This run uses the IHP SG13G2 PDK with a modified .lib file. The gates' delay, capacitance and power values were changed, so the results differ from those of the original IHP SG13G2. The other PDK files (.lef, .gds, wire RC) are unchanged.

--- config.mk ---
export PLATFORM = ihp-sg13g2
export DESIGN_NAME = icache_downstream_req_arb
export DESIGN_NICKNAME = d
export VERILOG_FILES = /design/src/rtl/icache_downstream_req_arb.sv
export SDC_FILE = /design/constraint.sdc
export NUM_CORES = 1
export LEC_CHECK = 0
export ABC_AREA = 0
export BUFFER_PORTS_ARGS = -buffer_cell sg13g2_buf_4
export CORE_ASPECT_RATIO = 0.8
export CORE_MARGIN = 18
export CORE_UTILIZATION = 30
export CTS_BUF_LIST = sg13g2_buf_8 sg13g2_buf_16
export CTS_CLUSTER_SIZE = 8
export DETAILED_ROUTE_END_ITERATION = 10
export GPL_TIMING_DRIVEN = 1
export LIB_FILES = /design/modified/sg13g2_stdcell_typ_1p20V_25C.lib
export PLACE_DENSITY = 0.67
export SLEW_MARGIN = 20
export SYNTH_ARGS = -nofsm -noshare
export SYNTH_HDL_FRONTEND = slang
export SYNTH_SLANG_ARGS = --single-unit
--- constraint.sdc ---
create_clock -name clk -period 1.81 [get_ports clk]
set_input_delay 0.2715 -clock clk [delete_from_list [all_inputs] [get_ports clk]]
set_output_delay 0.2715 -clock clk [all_outputs]
set_load 0.01 [all_outputs]
--- src/rtl/icache_downstream_req_arb.sv ---
// Round-robin arbiter that moves MSHR refill requests onto the single downstream channel.
// Uses a one-deep registered output stage, and a credit counter caps the number of refills in flight.
module icache_downstream_req_arb #(
    parameter int unsigned ENTRY_NUM  = 8,
    parameter int unsigned PLD_W      = 42,
    parameter int unsigned CREDIT_NUM = 4,
    parameter int unsigned ID_W       = $clog2(ENTRY_NUM),
    localparam int unsigned CNT_W     = $clog2(CREDIT_NUM + 1)
) (
    input  logic                       clk,
    input  logic                       rst_n,
    input  logic [ENTRY_NUM-1:0]       ent_txreq_vld,
    input  logic [ENTRY_NUM*PLD_W-1:0] ent_txreq_pld,
    output logic [ENTRY_NUM-1:0]       ent_txreq_rdy,
    output logic [ENTRY_NUM-1:0]       ent_release_en,
    output logic                       ds_req_vld,
    input  logic                       ds_req_rdy,
    output logic [PLD_W-1:0]           ds_req_pld,
    output logic [ID_W-1:0]            ds_req_entry_id,
    input  logic                       ds_fill_done,
    output logic [CNT_W-1:0]           credit_cnt,
    output logic                       credit_err
);

    logic [ID_W-1:0]      r_rr_ptr,     w_rr_ptr_nxt;
    logic                 r_ds_vld,     w_ds_vld_nxt;
    logic [PLD_W-1:0]     r_ds_pld,     w_ds_pld_nxt;
    logic [ID_W-1:0]      r_ds_id,      w_ds_id_nxt;
    logic [CNT_W-1:0]     r_credit_cnt, w_credit_cnt_nxt;
    logic                 r_credit_err, w_credit_err_nxt;

    logic                 w_found;
    logic [ID_W-1:0]      w_win;
    logic [ID_W-1:0]      w_idx;
    logic [PLD_W-1:0]     w_win_pld;
    logic                 w_slot_free;
    logic                 w_can_grant;
    logic [ENTRY_NUM-1:0] w_grant_oh;

    // Search for the first valid entry, starting at rr_ptr and wrapping around.
    always_comb begin
        w_found = 1'b0;
        w_win   = '0;
        w_idx   = '0;
        for (int unsigned k = 0; k < ENTRY_NUM; k++) begin
            w_idx = ID_W'((32'(r_rr_ptr) + k) % ENTRY_NUM);
            if (!w_found && ent_txreq_vld[w_idx]) begin
                w_found = 1'b1;
                w_win   = w_idx;
            end
        end
    end

    // Select the winner's payload with constant slices only.
    always_comb begin
        w_win_pld = '0;
        for (int unsigned i = 0; i < ENTRY_NUM; i++) begin
            if (w_win == ID_W'(i)) begin
                w_win_pld = ent_txreq_pld[i*PLD_W +: PLD_W];
            end
        end
    end

    // The grant is gated by rst_n so that the combinational grant outputs stay quiet during reset.
    assign w_slot_free = ~r_ds_vld | ds_req_rdy;
    assign w_can_grant = rst_n & w_slot_free & (r_credit_cnt < CNT_W'(CREDIT_NUM)) & w_found;
    assign w_grant_oh  = w_can_grant ? (ENTRY_NUM'(1) << w_win) : '0;

    assign ent_txreq_rdy   = w_grant_oh;
    assign ent_release_en  = w_grant_oh;
    assign ds_req_vld      = r_ds_vld;
    assign ds_req_pld      = r_ds_pld;
    assign ds_req_entry_id = r_ds_id;
    assign credit_cnt      = r_credit_cnt;
    assign credit_err      = r_credit_err;

    // Next state for the pointer, the output stage and the credits.
    always_comb begin
        w_rr_ptr_nxt     = r_rr_ptr;
        w_ds_vld_nxt     = r_ds_vld;
        w_ds_pld_nxt     = r_ds_pld;
        w_ds_id_nxt      = r_ds_id;
        w_credit_cnt_nxt = r_credit_cnt;
        w_credit_err_nxt = r_credit_err;

        if (w_can_grant) begin
            w_rr_ptr_nxt = (w_win == ID_W'(ENTRY_NUM - 1)) ? '0 : w_win + ID_W'(1);
            w_ds_vld_nxt = 1'b1;
            w_ds_pld_nxt = w_win_pld;
            w_ds_id_nxt  = w_win;
        end else if (ds_req_rdy) begin
            w_ds_vld_nxt = 1'b0;
        end

        case ({w_can_grant, ds_fill_done})
            2'b10: w_credit_cnt_nxt = r_credit_cnt + CNT_W'(1);
            2'b01: begin
                if (r_credit_cnt == '0) begin
                    w_credit_err_nxt = 1'b1;
                end else begin
                    w_credit_cnt_nxt = r_credit_cnt - CNT_W'(1);
                end
            end
            default: w_credit_cnt_nxt = r_credit_cnt;
        endcase
    end

    always_ff @(posedge clk or negedge rst_n) begin
        if (!rst_n) begin
            r_rr_ptr     <= '0;
            r_ds_vld     <= 1'b0;
            r_ds_pld     <= '0;
            r_ds_id      <= '0;
            r_credit_cnt <= '0;
            r_credit_err <= 1'b0;
        end else begin
            r_rr_ptr     <= w_rr_ptr_nxt;
            r_ds_vld     <= w_ds_vld_nxt;
            r_ds_pld     <= w_ds_pld_nxt;
            r_ds_id      <= w_ds_id_nxt;
            r_credit_cnt <= w_credit_cnt_nxt;
            r_credit_err <= w_credit_err_nxt;
        end
    end

endmodule

--- ihp-sg13g2_excerpts/config.mk ---
# From ihp-sg13g2/config.mk (excerpt)
# The design's config.mk overrides what is set with ?=.
export DONT_USE_CELLS += \
sg13g2_lgcp_1 \
sg13g2_sighold \
sg13g2_slgcp_1 \
sg13g2_dfrbp_2
export IO_PLACER_V ?= Metal2
export IO_PLACER_H ?= Metal3
export CORE_MARGIN ?= 17.5
export PLACE_DENSITY ?= 0.65
export MIN_ROUTING_LAYER    ?= Metal2
export MAX_ROUTING_LAYER    ?= Metal5
--- ihp-sg13g2_excerpts/tech.lef ---
# From ihp-sg13g2/lef/sg13g2_tech.lef (excerpt)
LAYER Metal1
  TYPE ROUTING ;
  DIRECTION HORIZONTAL ;
  PITCH 0.42 ;
  WIDTH 0.16 ;
END Metal1
LAYER Metal2
  TYPE ROUTING ;
  DIRECTION VERTICAL ;
  PITCH 0.48 ;
  WIDTH 0.20 ;
END Metal2
LAYER Metal3
  TYPE ROUTING ;
  DIRECTION HORIZONTAL ;
  PITCH 0.42 ;
  WIDTH 0.20 ;
END Metal3
LAYER Metal4
  TYPE ROUTING ;
  DIRECTION VERTICAL ;
  PITCH 0.48 ;
  WIDTH 0.20 ;
END Metal4
LAYER Metal5
  TYPE ROUTING ;
  DIRECTION HORIZONTAL ;
  PITCH 0.42 ;
  WIDTH 0.20 ;
END Metal5
# From ihp-sg13g2/lef/sg13g2_stdcell.lef (excerpt)
SITE CoreSite
  CLASS CORE ;
  SIZE 0.48 BY 3.78 ;
END CoreSite
--- ihp-sg13g2_excerpts/setRC.tcl ---
# From ihp-sg13g2/setRC.tcl (excerpt)
# Resistance in kohm and capacitance in pF, per um of wire. Final timing uses extracted values instead.
set_layer_rc -layer Metal2 -resistance 2.53519E-03 -capacitance 1.69121E-04
set_layer_rc -layer Metal3 -resistance 1.54329E-03 -capacitance 1.82832E-04
set_layer_rc -layer Metal4 -resistance 6.31424E-04 -capacitance 1.66454E-04
set_layer_rc -layer Metal5 -resistance 6.84051E-04 -capacitance 8.57431E-05
set_wire_rc -signal -resistance 2.07259E-03 -capacitance 1.73072E-04
set_wire_rc -clock -resistance 2.48603E-03 -capacitance 1.44812E-04
--- ihp-sg13g2_excerpts/modified/cells.lib ---
/* modified .lib: these are not the original PDK's values */
/* Excerpt of the modified library that the flow read. It holds, for a selection of cell families,
   the type with the most total area after synthesis of the first run. It also covers part of the
   worst setup path after layout of the first run. Some of that path's arcs have their delay table,
   with only the index points near the path's slews and loads. Of an arc's conditions, only those
   that set its delay on the path are kept. Further tables are examples, with their first few index
   points only. Everything else is left out. */
/* /design/modified/sg13g2_stdcell_typ_1p20V_25C.lib (modified) */
library (sg13g2_stdcell_typ_1p20V_25C) {
  delay_model : table_lookup;
  capacitive_load_unit (1,pf);
  leakage_power_unit : "1pW";
  time_unit : "1ns";
  voltage_unit : "1V";
  input_threshold_pct_fall : 50;
  input_threshold_pct_rise : 50;
  nom_voltage : 1.2;
  output_threshold_pct_fall : 50;
  output_threshold_pct_rise : 50;
  slew_lower_threshold_pct_fall : 20;
  slew_lower_threshold_pct_rise : 20;
  slew_upper_threshold_pct_fall : 80;
  slew_upper_threshold_pct_rise : 80;
  power_lut_template (POWER_7x7ds1) {
    variable_1 : input_transition_time;
    variable_2 : total_output_net_capacitance;
  }
  lu_table_template (TIMING_DELAY_7x7ds1) {
    variable_1 : input_net_transition;
    variable_2 : total_output_net_capacitance;
  }
  power_lut_template (passive_POWER_7x1ds1) {
    variable_1 : input_transition_time;
  }
  cell (sg13g2_a221oi_1) {
    area : 14.5152;
    cell_leakage_power : 187.849;
    pin (Y) {
      direction : "output";
      function : "!((A1*A2)+(B1*B2)+C1)";
      timing () {
        related_pin : "C1";
        timing_sense : negative_unate;
        timing_type : combinational;
        when : "(!A1 * !A2 * B1 * !B2)";
        cell_rise (TIMING_DELAY_7x7ds1) {
          index_1 ("0.0186, 0.0966, 0.174");
          index_2 ("0.001, 0.0234");
          values ( \
            "0.0474516, 0.17775", \
            "0.0696021, 0.20294", \
            "0.0852478, 0.227953" \
          );
        }
      }
      internal_power () {
        related_pin : "C1";
        rise_power (POWER_7x7ds1) {
          index_1 ("0.0186, 0.0966");
          index_2 ("0.001, 0.0234");
          values ( \
            "0.0075502, 0.00818324", \
            "0.00725992, 0.00769907" \
          );
        }
      }
    }
    pin (A1) {
      direction : "input";
      capacitance : 0.00255123;
    }
    pin (A2) {
      direction : "input";
      capacitance : 0.00258212;
    }
    pin (B1) {
      direction : "input";
      capacitance : 0.0025151;
    }
    pin (B2) {
      direction : "input";
      capacitance : 0.00259771;
    }
    pin (C1) {
      direction : "input";
      capacitance : 0.00245607;
    }
  }
  cell (sg13g2_and2_1) {
    area : 9.072;
    pin (X) {
      direction : "output";
      function : "(A*B)";
      timing () {
        related_pin : "A";
        timing_sense : positive_unate;
        timing_type : combinational;
        cell_fall (TIMING_DELAY_7x7ds1) {
          index_1 ("0.0966, 0.174");
          index_2 ("0.001, 0.0234");
          values ( \
            "0.110623, 0.181116", \
            "0.136349, 0.208813" \
          );
        }
      }
    }
    pin (A) {
      direction : "input";
      capacitance : 0.00200862;
    }
    pin (B) {
      direction : "input";
      capacitance : 0.00200353;
    }
  }
  cell (sg13g2_and4_1) {
    area : 14.5152;
    cell_leakage_power : 192.924;
    pin (X) {
      direction : "output";
      function : "(A*B*C*D)";
    }
    pin (A) {
      direction : "input";
      capacitance : 0.00187212;
    }
    pin (B) {
      direction : "input";
      capacitance : 0.00197167;
    }
    pin (C) {
      direction : "input";
      capacitance : 0.00196804;
    }
    pin (D) {
      direction : "input";
      capacitance : 0.00197433;
    }
  }
  cell (sg13g2_buf_2) {
    area : 9.072;
    cell_leakage_power : 192.438;
    pin (X) {
      direction : "output";
      function : "A";
      timing () {
        related_pin : "A";
        timing_sense : positive_unate;
        timing_type : combinational;
        cell_rise (TIMING_DELAY_7x7ds1) {
          index_1 ("0.0186, 0.0966, 0.174, 0.3294");
          index_2 ("0.001, 0.0468");
          values ( \
            "0.0420512, 0.0946515", \
            "0.0701313, 0.123542", \
            "0.0882998, 0.142822", \
            "0.114594, 0.172288" \
          );
        }
      }
    }
    pin (A) {
      direction : "input";
      capacitance : 0.00235733;
    }
  }
  cell (sg13g2_dfrbpq_1) {
    area : 48.9888;
    cell_leakage_power : 959.77;
    pin (Q) {
      direction : "output";
      function : "IQ";
    }
    pin (CLK) {
      direction : "input";
      capacitance : 0.00243732;
      internal_power () {
        rise_power (passive_POWER_7x1ds1) {
          index_1 ("0.0186, 0.0966, 0.174");
          values ( \
            "0.0160179, 0.0154577, 0.015496" \
          );
        }
      }
    }
    pin (D) {
      direction : "input";
      capacitance : 0.00124927;
    }
    pin (RESET_B) {
      direction : "input";
      capacitance : 0.00447626;
    }
    ff (IQ,IQN) {
      clear : "RESET_B'";
      clocked_on : "CLK";
      next_state : "D";
    }
  }
  cell (sg13g2_dfrbpq_2) {
    area : 50.8032;
    pin (Q) {
      direction : "output";
      function : "IQ";
      timing () {
        related_pin : "CLK";
        timing_sense : non_unate;
        timing_type : rising_edge;
        cell_rise (TIMING_DELAY_7x7ds1) {
          index_1 ("0.0186, 0.0966");
          index_2 ("0.001, 0.0468");
          values ( \
            "0.211024, 0.301449", \
            "0.258335, 0.348749" \
          );
        }
      }
    }
    pin (CLK) {
      direction : "input";
      capacitance : 0.00244557;
    }
    pin (D) {
      direction : "input";
      capacitance : 0.00125249;
    }
    pin (RESET_B) {
      direction : "input";
      capacitance : 0.00451503;
    }
    ff (IQ,IQN) {
      clear : "RESET_B'";
      clocked_on : "CLK";
      next_state : "D";
    }
  }
  cell (sg13g2_inv_1) {
    area : 5.4432;
    cell_leakage_power : 112.776;
    pin (Y) {
      direction : "output";
      function : "!(A)";
      timing () {
        related_pin : "A";
        timing_sense : negative_unate;
        timing_type : combinational;
        cell_rise (TIMING_DELAY_7x7ds1) {
          index_1 ("0.0186, 0.0966");
          index_2 ("0.001, 0.0234");
          values ( \
            "0.0162461, 0.0670686", \
            "0.0314684, 0.100629" \
          );
        }
      }
    }
    pin (A) {
      direction : "input";
      capacitance : 0.00301082;
    }
  }
  cell (sg13g2_mux2_1) {
    area : 18.144;
    cell_leakage_power : 275.9;
    pin (X) {
      direction : "output";
      function : "(!S*A0)+(S*A1)";
      internal_power () {
        related_pin : "S";
        rise_power (POWER_7x7ds1) {
          index_1 ("0.0186, 0.0966");
          index_2 ("0.001, 0.0234");
          values ( \
            "0.0129798, 0.013524", \
            "0.0128492, 0.0133658" \
          );
        }
      }
    }
    pin (A0) {
      direction : "input";
      capacitance : 0.00230786;
    }
    pin (A1) {
      direction : "input";
      capacitance : 0.00239423;
    }
    pin (S) {
      direction : "input";
      capacitance : 0.00419176;
    }
  }
  cell (sg13g2_mux4_1) {
    area : 38.1024;
    pin (X) {
      direction : "output";
      function : "(A0*(!S0*!S1))+(A1*(S0*!S1))+(A2*(!S0*S1))+(A3*(S0*S1))";
      timing () {
        related_pin : "S0";
        timing_sense : negative_unate;
        timing_type : combinational;
        when : "(A2 * !A3 * S1)";
        cell_fall (TIMING_DELAY_7x7ds1) {
          index_1 ("0.0186, 0.0966, 0.174");
          index_2 ("0.001, 0.0234, 0.039");
          values ( \
            "0.187042, 0.264748, 0.303365", \
            "0.225051, 0.302622, 0.341342", \
            "0.249298, 0.326784, 0.365084" \
          );
        }
      }
    }
    pin (A0) {
      direction : "input";
      capacitance : 0.00230939;
    }
    pin (A1) {
      direction : "input";
      capacitance : 0.00229058;
    }
    pin (A2) {
      direction : "input";
      capacitance : 0.00230827;
    }
    pin (A3) {
      direction : "input";
      capacitance : 0.00235953;
    }
    pin (S0) {
      direction : "input";
      capacitance : 0.00684649;
    }
    pin (S1) {
      direction : "input";
      capacitance : 0.00416498;
    }
  }
  cell (sg13g2_nand3_1) {
    area : 9.072;
    cell_leakage_power : 170.882;
    pin (Y) {
      direction : "output";
      function : "!(A*B*C)";
    }
    pin (A) {
      direction : "input";
      capacitance : 0.00221742;
    }
    pin (B) {
      direction : "input";
      capacitance : 0.00231731;
    }
    pin (C) {
      direction : "input";
      capacitance : 0.00229396;
    }
  }
  cell (sg13g2_nand4_1) {
    area : 10.8864;
    pin (Y) {
      direction : "output";
      function : "!(A*B*C*D)";
      timing () {
        related_pin : "A";
        timing_sense : negative_unate;
        timing_type : combinational;
        cell_fall (TIMING_DELAY_7x7ds1) {
          index_1 ("0.0186, 0.0966");
          index_2 ("0.001, 0.0234");
          values ( \
            "0.0462852, 0.19133", \
            "0.0674599, 0.218296" \
          );
        }
      }
    }
    pin (A) {
      direction : "input";
      capacitance : 0.00221069;
    }
    pin (B) {
      direction : "input";
      capacitance : 0.00231796;
    }
    pin (C) {
      direction : "input";
      capacitance : 0.00233238;
    }
    pin (D) {
      direction : "input";
      capacitance : 0.00230949;
    }
  }
  cell (sg13g2_nor2_1) {
    area : 7.2576;
    cell_leakage_power : 82.0943;
    pin (Y) {
      direction : "output";
      function : "!(A+B)";
    }
    pin (A) {
      direction : "input";
      capacitance : 0.00307109;
    }
    pin (B) {
      direction : "input";
      capacitance : 0.00294825;
    }
  }
  cell (sg13g2_nor2b_2) {
    area : 12.7008;
    pin (Y) {
      direction : "output";
      function : "!(A+!B_N)";
      timing () {
        related_pin : "A";
        timing_sense : negative_unate;
        timing_type : combinational;
        cell_rise (TIMING_DELAY_7x7ds1) {
          index_1 ("0.0186, 0.0966, 0.174");
          index_2 ("0.001, 0.0468, 0.078");
          values ( \
            "0.0233486, 0.126858, 0.19539", \
            "0.038992, 0.153705, 0.222343", \
            "0.0468944, 0.179225, 0.248842" \
          );
        }
      }
    }
    pin (A) {
      direction : "input";
      capacitance : 0.00572837;
    }
    pin (B_N) {
      direction : "input";
      capacitance : 0.00270727;
    }
  }
  cell (sg13g2_o21ai_1) {
    area : 9.072;
    cell_leakage_power : 217.821;
    pin (Y) {
      direction : "output";
      function : "!((A1+A2)*B1)";
      timing () {
        related_pin : "A1";
        timing_sense : negative_unate;
        timing_type : combinational;
        cell_fall (TIMING_DELAY_7x7ds1) {
          index_1 ("0.0186, 0.0966");
          index_2 ("0.001, 0.0234");
          values ( \
            "0.0495867, 0.151281", \
            "0.0783371, 0.188914" \
          );
        }
      }
    }
    pin (A1) {
      direction : "input";
      capacitance : 0.00276467;
    }
    pin (A2) {
      direction : "input";
      capacitance : 0.00273929;
    }
    pin (B1) {
      direction : "input";
      capacitance : 0.0026319;
    }
  }
  cell (sg13g2_or2_1) {
    area : 9.072;
    cell_leakage_power : 164.3;
    pin (X) {
      direction : "output";
      function : "(A+B)";
      timing () {
        related_pin : "A";
        timing_sense : positive_unate;
        timing_type : combinational;
        cell_rise (TIMING_DELAY_7x7ds1) {
          index_1 ("0.0186, 0.0966");
          index_2 ("0.001, 0.0234");
          values ( \
            "0.0665127, 0.144362", \
            "0.110366, 0.188833" \
          );
        }
      }
    }
    pin (A) {
      direction : "input";
      capacitance : 0.00207375;
    }
    pin (B) {
      direction : "input";
      capacitance : 0.00192958;
    }
  }
  cell (sg13g2_xnor2_1) {
    area : 14.5152;
    cell_leakage_power : 247.354;
    pin (Y) {
      direction : "output";
      function : "!(A^B)";
      timing () {
        related_pin : "A";
        timing_sense : non_unate;
        timing_type : combinational;
        cell_rise (TIMING_DELAY_7x7ds1) {
          index_1 ("0.0186, 0.0966, 0.174");
          index_2 ("0.001, 0.0234, 0.039");
          values ( \
            "0.0527642, 0.180823, 0.268057", \
            "0.0794797, 0.212026, 0.299613", \
            "0.0960758, 0.238976, 0.32732" \
          );
        }
      }
    }
    pin (A) {
      direction : "input";
      capacitance : 0.00455365;
    }
    pin (B) {
      direction : "input";
      capacitance : 0.00412153;
    }
  }
}
# results with the modified .lib
## Cells and area after synthesis of the first run, for the excerpt's cell types

Instances and area:

| library cell | count | total area (sq um) |
|---|---|---|
| dfrbpq_1 | 53 | 2596.4 |
| mux2_1 | 111 | 2014.0 |
| mux4_1 | 42 | 1600.3 |
| a221oi_1 | 34 | 493.5 |
| buf_2 | 36 | 326.6 |
| and4_1 | 21 | 304.8 |
| and2_1 | 31 | 281.2 |
| inv_1 | 46 | 250.4 |
| o21ai_1 | 26 | 235.9 |
| nor2_1 | 31 | 225.0 |
| nand3_1 | 19 | 172.4 |
| or2_1 | 5 | 45.4 |
| nand4_1 | 4 | 43.5 |
| xnor2_1 | 2 | 29.0 |
| nor2b_2 | 1 | 12.7 |
| types not in the excerpt (21) | 260 | 3010.2 |
| total | 722 | 11641.3 |

## Slew, load and delay along the final worst setup path of the first run

With extracted wires. A load is pins plus wire; the timer also models wire resistance, so a delay can differ from the table's value at that load.

- Path kind: register to output
- Clock arrival at the launching flip-flop: 0.1315 ns

Arc by arc:

| library cell | pins | transitions | wire delay to the input (ns) | slew at the input (ns) | load capacitance (pF) | arc delay (ns) | output arrival (ns) |
|---|---|---|---|---|---|---|---|
| dfrbpq_2 | CLK to Q | rise to rise | 0.0000 | 0.0246 | 0.0266 | 0.2650 | 0.3965 |
| buf_2 | A to X | rise to rise | 0.0003 | 0.0823 | 0.0153 | 0.0816 | 0.4783 |
| mux4_1 | S0 to X | rise to fall | 0.0002 | 0.0326 | 0.0094 | 0.2228 | 0.7013 |
| a221oi_1 | C1 to Y | fall to rise | 0.0001 | 0.0540 | 0.0061 | 0.0874 | 0.7888 |
| buf_2 | A to X | rise to rise | 0.0001 | 0.1107 | 0.0144 | 0.0890 | 0.8778 |
| and2_1 | A to X | rise to rise | 0.0002 | 0.0320 | 0.0081 | 0.1152 | 0.9933 |
| nand4_1 | A to Y | rise to fall | 0.0001 | 0.0552 | 0.0096 | 0.1130 | 1.1063 |
| and2_1 | A to X | fall to fall | 0.0000 | 0.1126 | 0.0057 | 0.1308 | 1.2371 |
| a22oi_1 | B2 to Y | fall to rise | 0.0001 | 0.0371 | 0.0087 | 0.0794 | 1.3166 |
| o21ai_1 | A1 to Y | rise to fall | 0.0001 | 0.0865 | 0.0068 | 0.1030 | 1.4197 |
| buf_2 | A to X | fall to fall | 0.0000 | 0.0675 | 0.0156 | 0.0777 | 1.4974 |
| buf_8 | A to X | fall to fall | 0.0003 | 0.0278 | 0.0356 | 0.0594 | 1.5571 |
| nor2b_2 | A to Y | fall to rise | 0.0008 | 0.0212 | 0.0081 | 0.0399 | 1.5978 |
| nor2b_2 | B_N to Y | rise to rise | 0.0001 | 0.0385 | 0.0208 | 0.1115 | 1.7094 |
| buf_8 | A to X | rise to rise | 0.0003 | 0.0763 | 0.0143 | 0.0668 | 1.7765 |

- Arrival time: 1.7766 ns
- Data required time: 1.5385 ns
- Path slack: -0.2381 ns

# results with the modified .lib
==> impl_metrics.json, run 1 <==
{
  "run_status": "complete, but fails checks",
  "violations_in_the_final_reports": "setup timing",
  "postSynthAreaPerCell_um2": 16.13,
  "boundaryPins": 414,
  "r2r_start": "r_rr_ptr[2]",
  "dpl_worst_slack_ps": -173.9,
  "start_util": 0.3046,
  "post-route-worst-setup-slack_ps": -238.1,
  "synth.cell_area_mm2": 0.01164,
  "max_fanout_violation_count": 0,
  "clk_latency_ps": 140,
  "yosys_warnings": 1,
  "wire_per_inst_um": 35.30,
  "route.antenna.remaining_nets": 0,
  "reg2reg_slack_ps": -220,
  "nets": 1684,
  "tritoncts": "done",
  "timing.critical_path.depth": 14,
  "detailroute.via_count": 7867,
  "r2r_cells": 15,
  "dpl.hpwl_mm": 41.15,
  "critPathBufInv": 5,
  "wl_metal4_mm": 1.307,
  "synth_xor_xnor_area_share": 0.003741,
  "globalplace.congestion": 0.6082,
  "period_utilization": 1.132,
  "worstPathArrival_ps": 1780,
  "detailedRoute.firstIterationViolations": 388,
  "ctsHoldBuffers": 0,
  "compound_cell_area_share_of_the_yosys_netlist": 0.1478,
  "endpoint_kind": "primary output",
  "synth-seq-area-share": 0.2230,
  "cts-root-to-sink-buffers": 2,
  "core_area_mm2": 0.03823,
  "first_pass_iters": 4,
  "clock-skew-final_ps": 5.124,
  "clock-root-buffer": "sg13g2_buf_8",
  "cts_htree_levels": 3,
  "timing.final.setup_violations": 62,
  "grt_max_degree": 9,
  "critical_path_required_ps": 1540,
  "regToRegEndpoint": "ds_req_pld[34]",
  "hold_viol": 0,
  "worst_setup_hold_path_clk_slew_ps": 20,
  "placed_cells_incl_taps": 1273,
  "path_common_cell": "sg13g2_buf_2",
  "antenna_found_initial": 0,
  "worst_min_delay_path_class": "input port to register",
  "cts_num_sinks": 53,
  "placementRows": 46,
  "fin_crit_ps": 2048,
  "finalSetupTns_ps": -10840,
  "wl_metal2_mm": 23.87,
  "tritoncts.num_buffers": 9,
  "synth_comb_area_leader": "multiplexers",
  "path_class": "register to primary output",
  "wl_final_mm": 47.34,
  "cell_variety_after_synth": 36,
  "muxShareOfSynthArea": 0.3105,
  "yosys_register_bits": 53,
  "top_layer_used": "Metal4",
  "layout_cell_share_with_drive_strength_beyond_1": 0.4325,
  "crit_path_start": "r_rr_ptr[2]",
  "grt_pass1_wl_mm": 66.58,
  "area_growth_syn_to_layout_pct": 71.53,
  "max-cap-violations": 0,
  "rsz0062_at_grt": "yes",
  "critical-path-max-stage-delay_ps": 270,
  "worst-slew-pin-transition_ps": 228.4,
  "final_core_utilization": 0.5225,
  "grt_pass1_vias": 8463,
  "worst_slew_margin_rel": 0.9089,
  "netlist_instances": 722,
  "yosys.area_share.simple": 0.1847,
  "layout.cells.non_filler": 1341,
  "cpLargestDelayFamily": "simple AND/OR/NAND/NOR gates",
  "worstSetupEndpoint": "ent_release_en[3]",
  "critical_path.slowest_cell": "sg13g2_dfrbpq_2",
  "synth.net_count": 1070,
  "nWellTaps": 0,
  "timing.critical_path.cells": "buf_2, mux4_1, a221oi_1, buf_2, and2_1, nand4_1, and2_1, a22oi_1, o21ai_1, buf_2, buf_8, nor2b_2, nor2b_2, buf_8",
  "drt-vias-per-instance": 5.867,
  "die_x_um": 256.3,
  "overflow_left_after_global_routing": 0,
  "peak_clock_frequency_supported_by_timing_ghz": 0.4882,
  "drc": 0,
  "antenna_cells": 0,
  "die_height_um": 212.2,
  "grt.total_usage": 0.1111,
  "finalMaxSlewViolations": 0,
  "wl_metal3_mm": 22.16,
  "critical_path_peak_fanout": 8,
  "io_buffers": 413,
  "start_kind": "register",
  "fp.dieArea_mm2": 0.05438
}
-- per-layer routing --
metal,vias to the layer above,track usage
Metal5,-,0
Metal4,0,0.004639
Metal3,172,0.1881
Metal2,3668,0.2594
Metal1,4027,-
-- cell families (layout without fill, tap and decap cells) --
family | count (synthesis) | in the layout
AND/OR/NAND/NOR | 219 | 219
multiplexers | 153 | 153
AO/OA/AOI/OAI | 151 | 151
buffers and inverters | 143 | 762
flip-flops | 53 | 53
XOR/XNOR | 3 | 3
-- worst min path at each step --
stage	start	endpoint	cells after the start
floorplan	ds_req_pld[0]	ds_req_pld[0]	2
global placement	ds_req_pld[0]	ds_req_pld[0]	2
detailed placement	credit_err	credit_err	1
finish	ds_fill_done	credit_cnt[1]	2
global route	ds_fill_done	credit_cnt[1]	2
CTS	ds_fill_done	credit_cnt[1]	2
-- worst register-to-register path: stages (launching register included) --
cell	delay, ps
sg13g2_dfrbpq_2	270
sg13g2_buf_2	80
sg13g2_buf_1	60
sg13g2_mux2_1	150
sg13g2_mux4_1	180
sg13g2_nand3_1	50
sg13g2_a21oi_1	80
sg13g2_or3_1	220
sg13g2_a21oi_2	90
sg13g2_buf_8	70
sg13g2_buf_8	50
sg13g2_buf_8	70
sg13g2_buf_8	60
sg13g2_mux4_1	210
sg13g2_mux2_1	130
sg13g2_mux2_1	110
-- cell usage after synthesis --
library cell | number | area (µm²)
sg13g2_nand2b_1 | 12 | 108.9
sg13g2_and2_1 | 31 | 281.2
sg13g2_o21ai_1 | 26 | 235.9
sg13g2_nor3_1 | 24 | 217.7
sg13g2_nand4_1 | 4 | 43.55
sg13g2_or2_1 | 5 | 45.36
sg13g2_nand3_1 | 19 | 172.4
sg13g2_a21o_1 | 22 | 279.4
sg13g2_nor2_1 | 31 | 225.0
sg13g2_mux2_1 | 111 | 2014
sg13g2_or3_1 | 3 | 38.10
sg13g2_buf_4 | 19 | 275.8
sg13g2_buf_16 | 6 | 272.2
sg13g2_nor4_1 | 12 | 130.6
sg13g2_nand3b_1 | 2 | 25.40
sg13g2_xor2_1 | 1 | 14.52
sg13g2_nand2_1 | 22 | 159.7
sg13g2_a21oi_2 | 1 | 14.52
sg13g2_nor2b_2 | 1 | 12.70
sg13g2_buf_8 | 8 | 188.7
sg13g2_a22oi_1 | 45 | 488.2
sg13g2_mux4_1 | 42 | 1600
sg13g2_nor2_2 | 2 | 21.77
sg13g2_a221oi_1 | 34 | 493.5
sg13g2_and3_1 | 17 | 215.9
sg13g2_inv_2 | 1 | 7.258
sg13g2_or4_1 | 3 | 43.55
sg13g2_buf_2 | 36 | 326.6
sg13g2_nor2b_1 | 9 | 81.65
sg13g2_inv_1 | 46 | 250.4
sg13g2_nor4_2 | 1 | 21.77
sg13g2_buf_1 | 27 | 196.0
sg13g2_and4_1 | 21 | 304.8
sg13g2_dfrbpq_1 | 53 | 2596
sg13g2_a21oi_1 | 23 | 208.7
sg13g2_xnor2_1 | 2 | 29.03
-- layout by cell type (no fill, tap or decap), types with 2 or more instances in the layout --
cell and count:
sg13g2_dfrbpq_2 3, sg13g2_nor3_1 15, sg13g2_nor2b_1 7, sg13g2_a221oi_1 34
sg13g2_buf_2 58, sg13g2_nor3_2 9, sg13g2_buf_16 4, sg13g2_inv_2 3
sg13g2_and2_2 2, sg13g2_nand3b_1 2, sg13g2_nor2_1 24, sg13g2_and3_1 17
sg13g2_or4_1 3, sg13g2_nor4_1 11, sg13g2_inv_1 51, sg13g2_mux2_1 110
sg13g2_buf_4 421, sg13g2_and2_1 29, sg13g2_a21oi_2 4, sg13g2_a22oi_1 45
sg13g2_mux4_1 42, sg13g2_nor2_2 9, sg13g2_or3_1 3, sg13g2_or2_1 5
sg13g2_buf_8 58, sg13g2_and4_1 21, sg13g2_buf_1 167, sg13g2_nand2_1 21
sg13g2_nor4_2 2, sg13g2_o21ai_1 26, sg13g2_xnor2_1 2, sg13g2_nor2b_2 3
sg13g2_nand3_1 19, sg13g2_dfrbpq_1 50, sg13g2_a21oi_1 20, sg13g2_a21o_1 21
sg13g2_nand2b_1 11, sg13g2_nand4_1 4
-- through the flow --
stage	hold WS (ps)	cell area, µm²
after floorplan	327.4	11760
after global placement	314.0	18800
after detailed placement	317.7	18800
after CTS	264.7	19820
after global routing	258.6	19970
final	280.4	19970
-- sequential cells by signal (all words and copies together), names as in the netlist --
name and count:
ds_req_entry_id 3, credit_cnt 3, r_rr_ptr 3, credit_err 1, ds_req_vld 1, ds_req_pld 42
-- what timing repair did --
action                                  4_1_cts  5_1_grt
endpoints found under the setup margin       62       68
setup buffers                                49        6
resized for setup                            58       20
pin swaps                                    40       17
-- final cells by class --
cell class / instances / area, µm²
Fill cell: 2220 / 18250
Timing Repair Buffer: 699 / 9186
Multi-Input combinational cell: 526 / 7671
Sequential cell: 53 / 2602
Inverter: 47 / 261.3
Clock buffer: 9 / 212.3
Clock inverter: 7 / 38.10
Power of run 1 is left out: the tool's default activity adds up to more than one toggle a clock period on the data nets, which glitch-free logic cannot reach.
==> run 2, diff against run 1 <==
- CORE_UTILIZATION: 30 -> 42
- PLACE_DENSITY: 0.67 -> 0.83
- clock period: 1.81 -> 1.9 ns (I/O delays scaled with it)
# results with the modified .lib
==> impl_metrics.json, run 2 (synthesized netlist as in run 1, its figures left out) <==
{
  "finalMaxSlewViolations": 0,
  "overflow_left_after_global_routing": 0,
  "final_common_cell": "sg13g2_buf_4",
  "critical_path_required_ps": 1620,
  "worst_setup_hold_path_clk_slew_ps": 20,
  "r2r_cells": 17,
  "grt.total_usage": 0.1558,
  "area_of_the_multi_input_gates_mm2": 0.007666,
  "min_path_cells": 2,
  "regArea_mm2": 0.002600,
  "peak_clock_frequency_supported_by_timing_ghz": 0.4727,
  "period_utilization": 1.113,
  "start_util": 0.4252,
  "max_fanout_violation_count": 0,
  "first_pass_iters": 5,
  "nWellTaps": 0,
  "timing.hold.worst_endpoint": "credit_cnt[1]",
  "hold_viol": 0,
  "grt_pass1_wl_mm": 70.70,
  "wl_metal2_mm": 24.33,
  "wl_metal4_mm": 3.497,
  "max-cap-violations": 0,
  "cts_num_sinks": 53,
  "path_class": "register to primary output",
  "critical-path-max-stage-delay_ps": 240,
  "wl_metal3_mm": 23.11,
  "critical_path_peak_fanout": 7,
  "area_growth_syn_to_layout_pct": 75.08,
  "die_height_um": 184.9,
  "wl_final_mm": 51.06,
  "hold_start": "ds_fill_done",
  "cts_htree_levels": 3,
  "violations_in_the_final_reports": "setup timing",
  "critical_path.slowest_cell": "sg13g2_mux4_1",
  "nets": 1685,
  "final_cell_mix": "414 x sg13g2_buf_4, 166 x sg13g2_buf_1, 109 x sg13g2_mux2_1, 73 x sg13g2_buf_8, 51 x sg13g2_dfrbpq_1",
  "worst_slew_margin_rel": 0.9279,
  "antenna_found_initial": 0,
  "tritoncts": "done",
  "drt-vias-per-instance": 6.480,
  "critPathBufInv": 5,
  "io_buffers": 413,
  "boundaryPins": 414,
  "fp.dieArea_mm2": 0.04108,
  "path_common_cell": "sg13g2_buf_8",
  "clk_latency_ps": 130,
  "dpl_worst_slack_ps": -131.1,
  "placementRows": 39,
  "cpLargestDelayFamily": "simple AND/OR/NAND/NOR gates",
  "worst_min_delay_path_class": "input port to register",
  "cts-root-to-sink-buffers": 2,
  "clock-skew-final_ps": 4.628,
  "worstPathArrival_ps": 1830,
  "timing.final.setup_violations": 60,
  "layout_cell_share_with_drive_strength_beyond_1": 0.4335,
  "worst-slew-pin-transition_ps": 180.8,
  "regToRegEndpoint": "ds_req_pld[26]",
  "fin_crit_ps": 2115,
  "grt_max_degree": 9,
  "drc": 0,
  "antenna_cells": 0,
  "endpoint_kind": "primary output",
  "start_kind": "register",
  "run_status": "complete, but fails checks",
  "reg2reg_slack_ps": -180,
  "core_area_mm2": 0.02738,
  "detailroute.via_count": 8670,
  "largest_register_ff_count": 42,
  "globalplace.congestion": 0.6280,
  "timing.critical_path.cells": "buf_8, buf_1, mux4_1, mux2_1, nor2_2, nand4_1, and2_1, a22oi_1, o21ai_1, buf_8, buf_16, nor2b_2, nor2b_2, buf_8",
  "rsz0062_at_grt": "yes",
  "r2r_start": "r_rr_ptr[1]",
  "grt_pass1_vias": 8583,
  "post-route-worst-setup-slack_ps": -215.3,
  "dpl.hpwl_mm": 41.59,
  "tritoncts.num_buffers": 9,
  "detailedRoute.firstIterationViolations": 850,
  "clock-root-buffer": "sg13g2_buf_8",
  "wire_per_inst_um": 38.16,
  "layout.filler_cells": 1129,
  "route.antenna.remaining_nets": 0,
  "die_x_um": 222.2
}
## run 2: cell count changes in the layout (fill, tap and decap cells not counted), moves of 2 or more
cell / delta
sg13g2_buf_2: -13
sg13g2_nor3_2: -5
sg13g2_buf_16: +7
sg13g2_nor4_1: -2
sg13g2_nor4_2: +2
sg13g2_buf_8: +15
sg13g2_nand2_1: -2
sg13g2_nor3_1: +5
sg13g2_buf_4: -7
sg13g2_inv_1: -3
sg13g2_nand2_2: +2
## run 2: final cells by class
type	count	share of cell area
clock buffer	9	0.01041
timing repair buffer	700	0.4725
inverter	47	0.01273
multi-input combinational	526	0.3761
sequential	53	0.1275
clock inverter	3	0.0008011
## run 2: worst max-delay path by stage
stage | start | to | cells after the start
floorplan | r_rr_ptr[2] | ent_txreq_rdy[6] | 15
global placement | r_rr_ptr[2] | ent_release_en[7] | 15
detailed placement | ent_txreq_vld[6] | ent_release_en[5] | 15
CTS | r_rr_ptr[1] | ent_txreq_rdy[3] | 15
global route | r_rr_ptr[1] | ent_txreq_rdy[3] | 14
finish | r_rr_ptr[1] | ent_txreq_rdy[3] | 14
## run 2: metrics by stage
step / hold slack [ps] / setup TNS (ps) / util / cells / area, µm²
2_1_floorplan: 327.4 / -2.373 / - / 722 / 11660
3_3_place_gp: 312.4 / -1216 / 0.6861 / 1277 / 18790
3_5_place_dp: 320.6 / -4573 / 0.6864 / 1278 / 18800
4_1_cts: 292.8 / -3565 / 0.7338 / 1324 / 20090
5_1_grt: 293.8 / -13450 / 0.7444 / 1338 / 20380
6_report: 308.4 / -7965 / 0.7444 / 1338 / 20380
## run 2: what timing repair did
item	4_1_cts	5_1_grt
pin swaps	38	28
hold buffers	0	0
resized for setup	99	34
endpoints found under the hold margin	0	0
cloned	0	0
setup buffers	36	15
endpoints found under the setup margin	58	67
## run 2: worst reg2reg max path, delay by kind of cell (launching register included)
kind	cells	stage delay, ps
AO/OA/AOI/OAI	3	310
multiplexers	3	470
flip-flops	1	230
AND/OR/NAND/NOR	2	330
buffers and inverters	9	580
## run 2: per-layer routing
layer | part of all wire | global-route usage
Metal5 | 0.0025 | 0
Metal4 | 0.068 | 0.01118
Metal2 | 0.48 | 0.3701
Metal3 | 0.45 | 0.2549
Power of run 2 is left out for the same reason.
==> run 3, diff against run 2 <==
- CORE_MARGIN: 18 -> 20
- HOLD_SLACK_MARGIN: default -> 0.05
- PLACE_DENSITY: 0.83 -> 0.79
# results with the modified .lib
==> impl_metrics.json, run 3 (synthesized netlist as in run 1, its figures left out) <==
{
  "nets": 1672,
  "dpl.hpwl_mm": 43.04,
  "worst-slew-pin-transition_ps": 184.3,
  "detailedRoute.firstIterationViolations": 634,
  "critical_path_peak_fanout": 7,
  "grt.total_usage": 0.1496,
  "wire_per_inst_um": 38.39,
  "cts_num_sinks": 53,
  "cts_htree_levels": 3,
  "violations_in_the_final_reports": "setup timing",
  "fin_crit_ps": 2087,
  "wl_metal2_mm": 24.79,
  "clock-root-buffer": "sg13g2_buf_8",
  "wl_metal4_mm": 2.131,
  "grt_max_degree": 9,
  "grt_pass1_vias": 8318,
  "grt_pass1_wl_mm": 70.13,
  "worst_slew_margin_rel": 0.9265,
  "placementRows": 38,
  "detailroute.via_count": 8352,
  "globalplace.congestion": 0.6532,
  "endpoint_kind": "primary output",
  "final_core_utilization": 0.7571,
  "worst_setup_hold_path_clk_slew_ps": 20,
  "route.antenna.remaining_nets": 0,
  "r2r_start": "r_rr_ptr[2]",
  "tritoncts.num_buffers": 9,
  "drc": 0,
  "worst_min_delay_path_class": "input port to register",
  "ctsHoldBuffers": 0,
  "max_fanout_violation_count": 0,
  "clk_latency_ps": 120,
  "first_pass_iters": 5,
  "peak_clock_frequency_supported_by_timing_ghz": 0.4792,
  "cts-root-to-sink-buffers": 2,
  "boundaryPins": 414,
  "tritoncts": "done",
  "wl_final_mm": 50.87,
  "drt-vias-per-instance": 6.303,
  "die_x_um": 226.2,
  "final_design_area_no_fill_mm2": 0.02020,
  "detailed_place.area_mm2": 0.01862,
  "nWellTaps": 0,
  "post-route-worst-setup-slack_ps": -186.6,
  "layout_cell_share_with_drive_strength_beyond_1": 0.4340,
  "area_growth_syn_to_layout_pct": 73.51,
  "layout.cells.non_filler": 1325,
  "rsz0062_at_grt": "yes",
  "overflow_left_after_global_routing": 0,
  "antenna_cells": 0,
  "worstPathArrival_ps": 1800,
  "placed_cells_incl_taps": 1261,
  "fp.dieArea_mm2": 0.04272,
  "antenna_found_initial": 0,
  "core_area_mm2": 0.02668,
  "period_utilization": 1.098,
  "final_cell_mix": "414 x sg13g2_buf_4, 160 x sg13g2_buf_1, 111 x sg13g2_mux2_1, 68 x sg13g2_buf_8, 53 x sg13g2_dfrbpq_1",
  "critical_path_required_ps": 1620,
  "hold_viol": 0,
  "die_height_um": 188.9,
  "crit_path_start": "r_rr_ptr[2]",
  "clock-skew-final_ps": 2.383,
  "timing.final.setup_violations": 60,
  "start_kind": "register",
  "finalMaxSlewViolations": 0,
  "largest_register_ff_count": 42,
  "hold_start": "ds_fill_done",
  "path_class": "register to primary output",
  "finalSetupTns_ps": -6656,
  "run_status": "complete, but fails checks",
  "wl_metal3_mm": 23.89,
  "start_util": 0.4364,
  "io_buffers": 413,
  "final_common_cell": "sg13g2_buf_4",
  "max-cap-violations": 0
}
## run 3: changes by cell type in the layout (fill, tap and decap cells not counted), moves of 2 or more
cell,previous run,this run
sg13g2_mux2_1,109,111
sg13g2_buf_8,73,68
sg13g2_dfrbpq_2,2,0
sg13g2_dfrbpq_1,51,53
sg13g2_mux2_2,2,0
sg13g2_a21o_2,0,2
sg13g2_nor4_1,9,7
sg13g2_buf_1,166,160
sg13g2_nor4_2,4,6
sg13g2_a21o_1,22,20
## run 3: final cells by class
cell class                 count  area (µm²)
clock buffer                   9       212.3
clock inverter                 3       16.33
fill                        1049        6481
inverter                      47       259.5
multi-input combinational    526        7702
sequential                    53        2596
timing repair buffer         687        9415
## run 3: layer usage
layer   track usage  share of wire  vias up
Metal1            -              -     4003
Metal4     0.003177          0.042        2
Metal3       0.2541           0.47      314
Metal2       0.3513           0.49     4033
Metal5            0         0.0010        -
## run 3: repair_timing
| item | CTS | global route |
|---|---|---|
| resized for setup | 75 | 58 |
| setup buffers | 30 | 33 |
| endpoints found under the setup margin | 57 | 67 |
| cloned | 0 | 0 |
| pin swaps | 47 | 45 |
## run 3: path summary, 6_finish.rpt
check                                    end  slack [ps]  cells after the start
max in group asynchronous         credit_err         960                      4
setup reg to reg              ds_req_pld[37]        -170                     19
hold / removal                 credit_cnt[1]         310                      2
setup / recovery           ent_release_en[3]        -190                     15
hold reg to reg                   credit_err         330                      1
min in group asynchronous     ds_req_pld[41]         530                      2
## run 3: metrics by stage
step                setup slack (ps)  hold WS (ps)
finish                        -186.6         305.1
global route                  -298.6         301.4
CTS                           -92.39         292.3
detailed placement            -126.8         314.9
global placement              -49.68         311.2
floorplan                     -2.373         327.4
## run 3: critical path: stages, from the launching register on
cell,delay [ps]
sg13g2_dfrbpq_1,230
sg13g2_buf_8,70
sg13g2_buf_8,50
sg13g2_mux2_1,170
sg13g2_a221oi_1,170
sg13g2_buf_2,90
sg13g2_nand2_2,40
sg13g2_nor4_2,130
sg13g2_o21ai_1,110
sg13g2_a22oi_1,110
sg13g2_o21ai_1,120
sg13g2_buf_4,80
sg13g2_buf_1,60
sg13g2_nor2b_2,40
sg13g2_nor2b_2,130
sg13g2_buf_8,70
Power of run 3 is left out for the same reason.
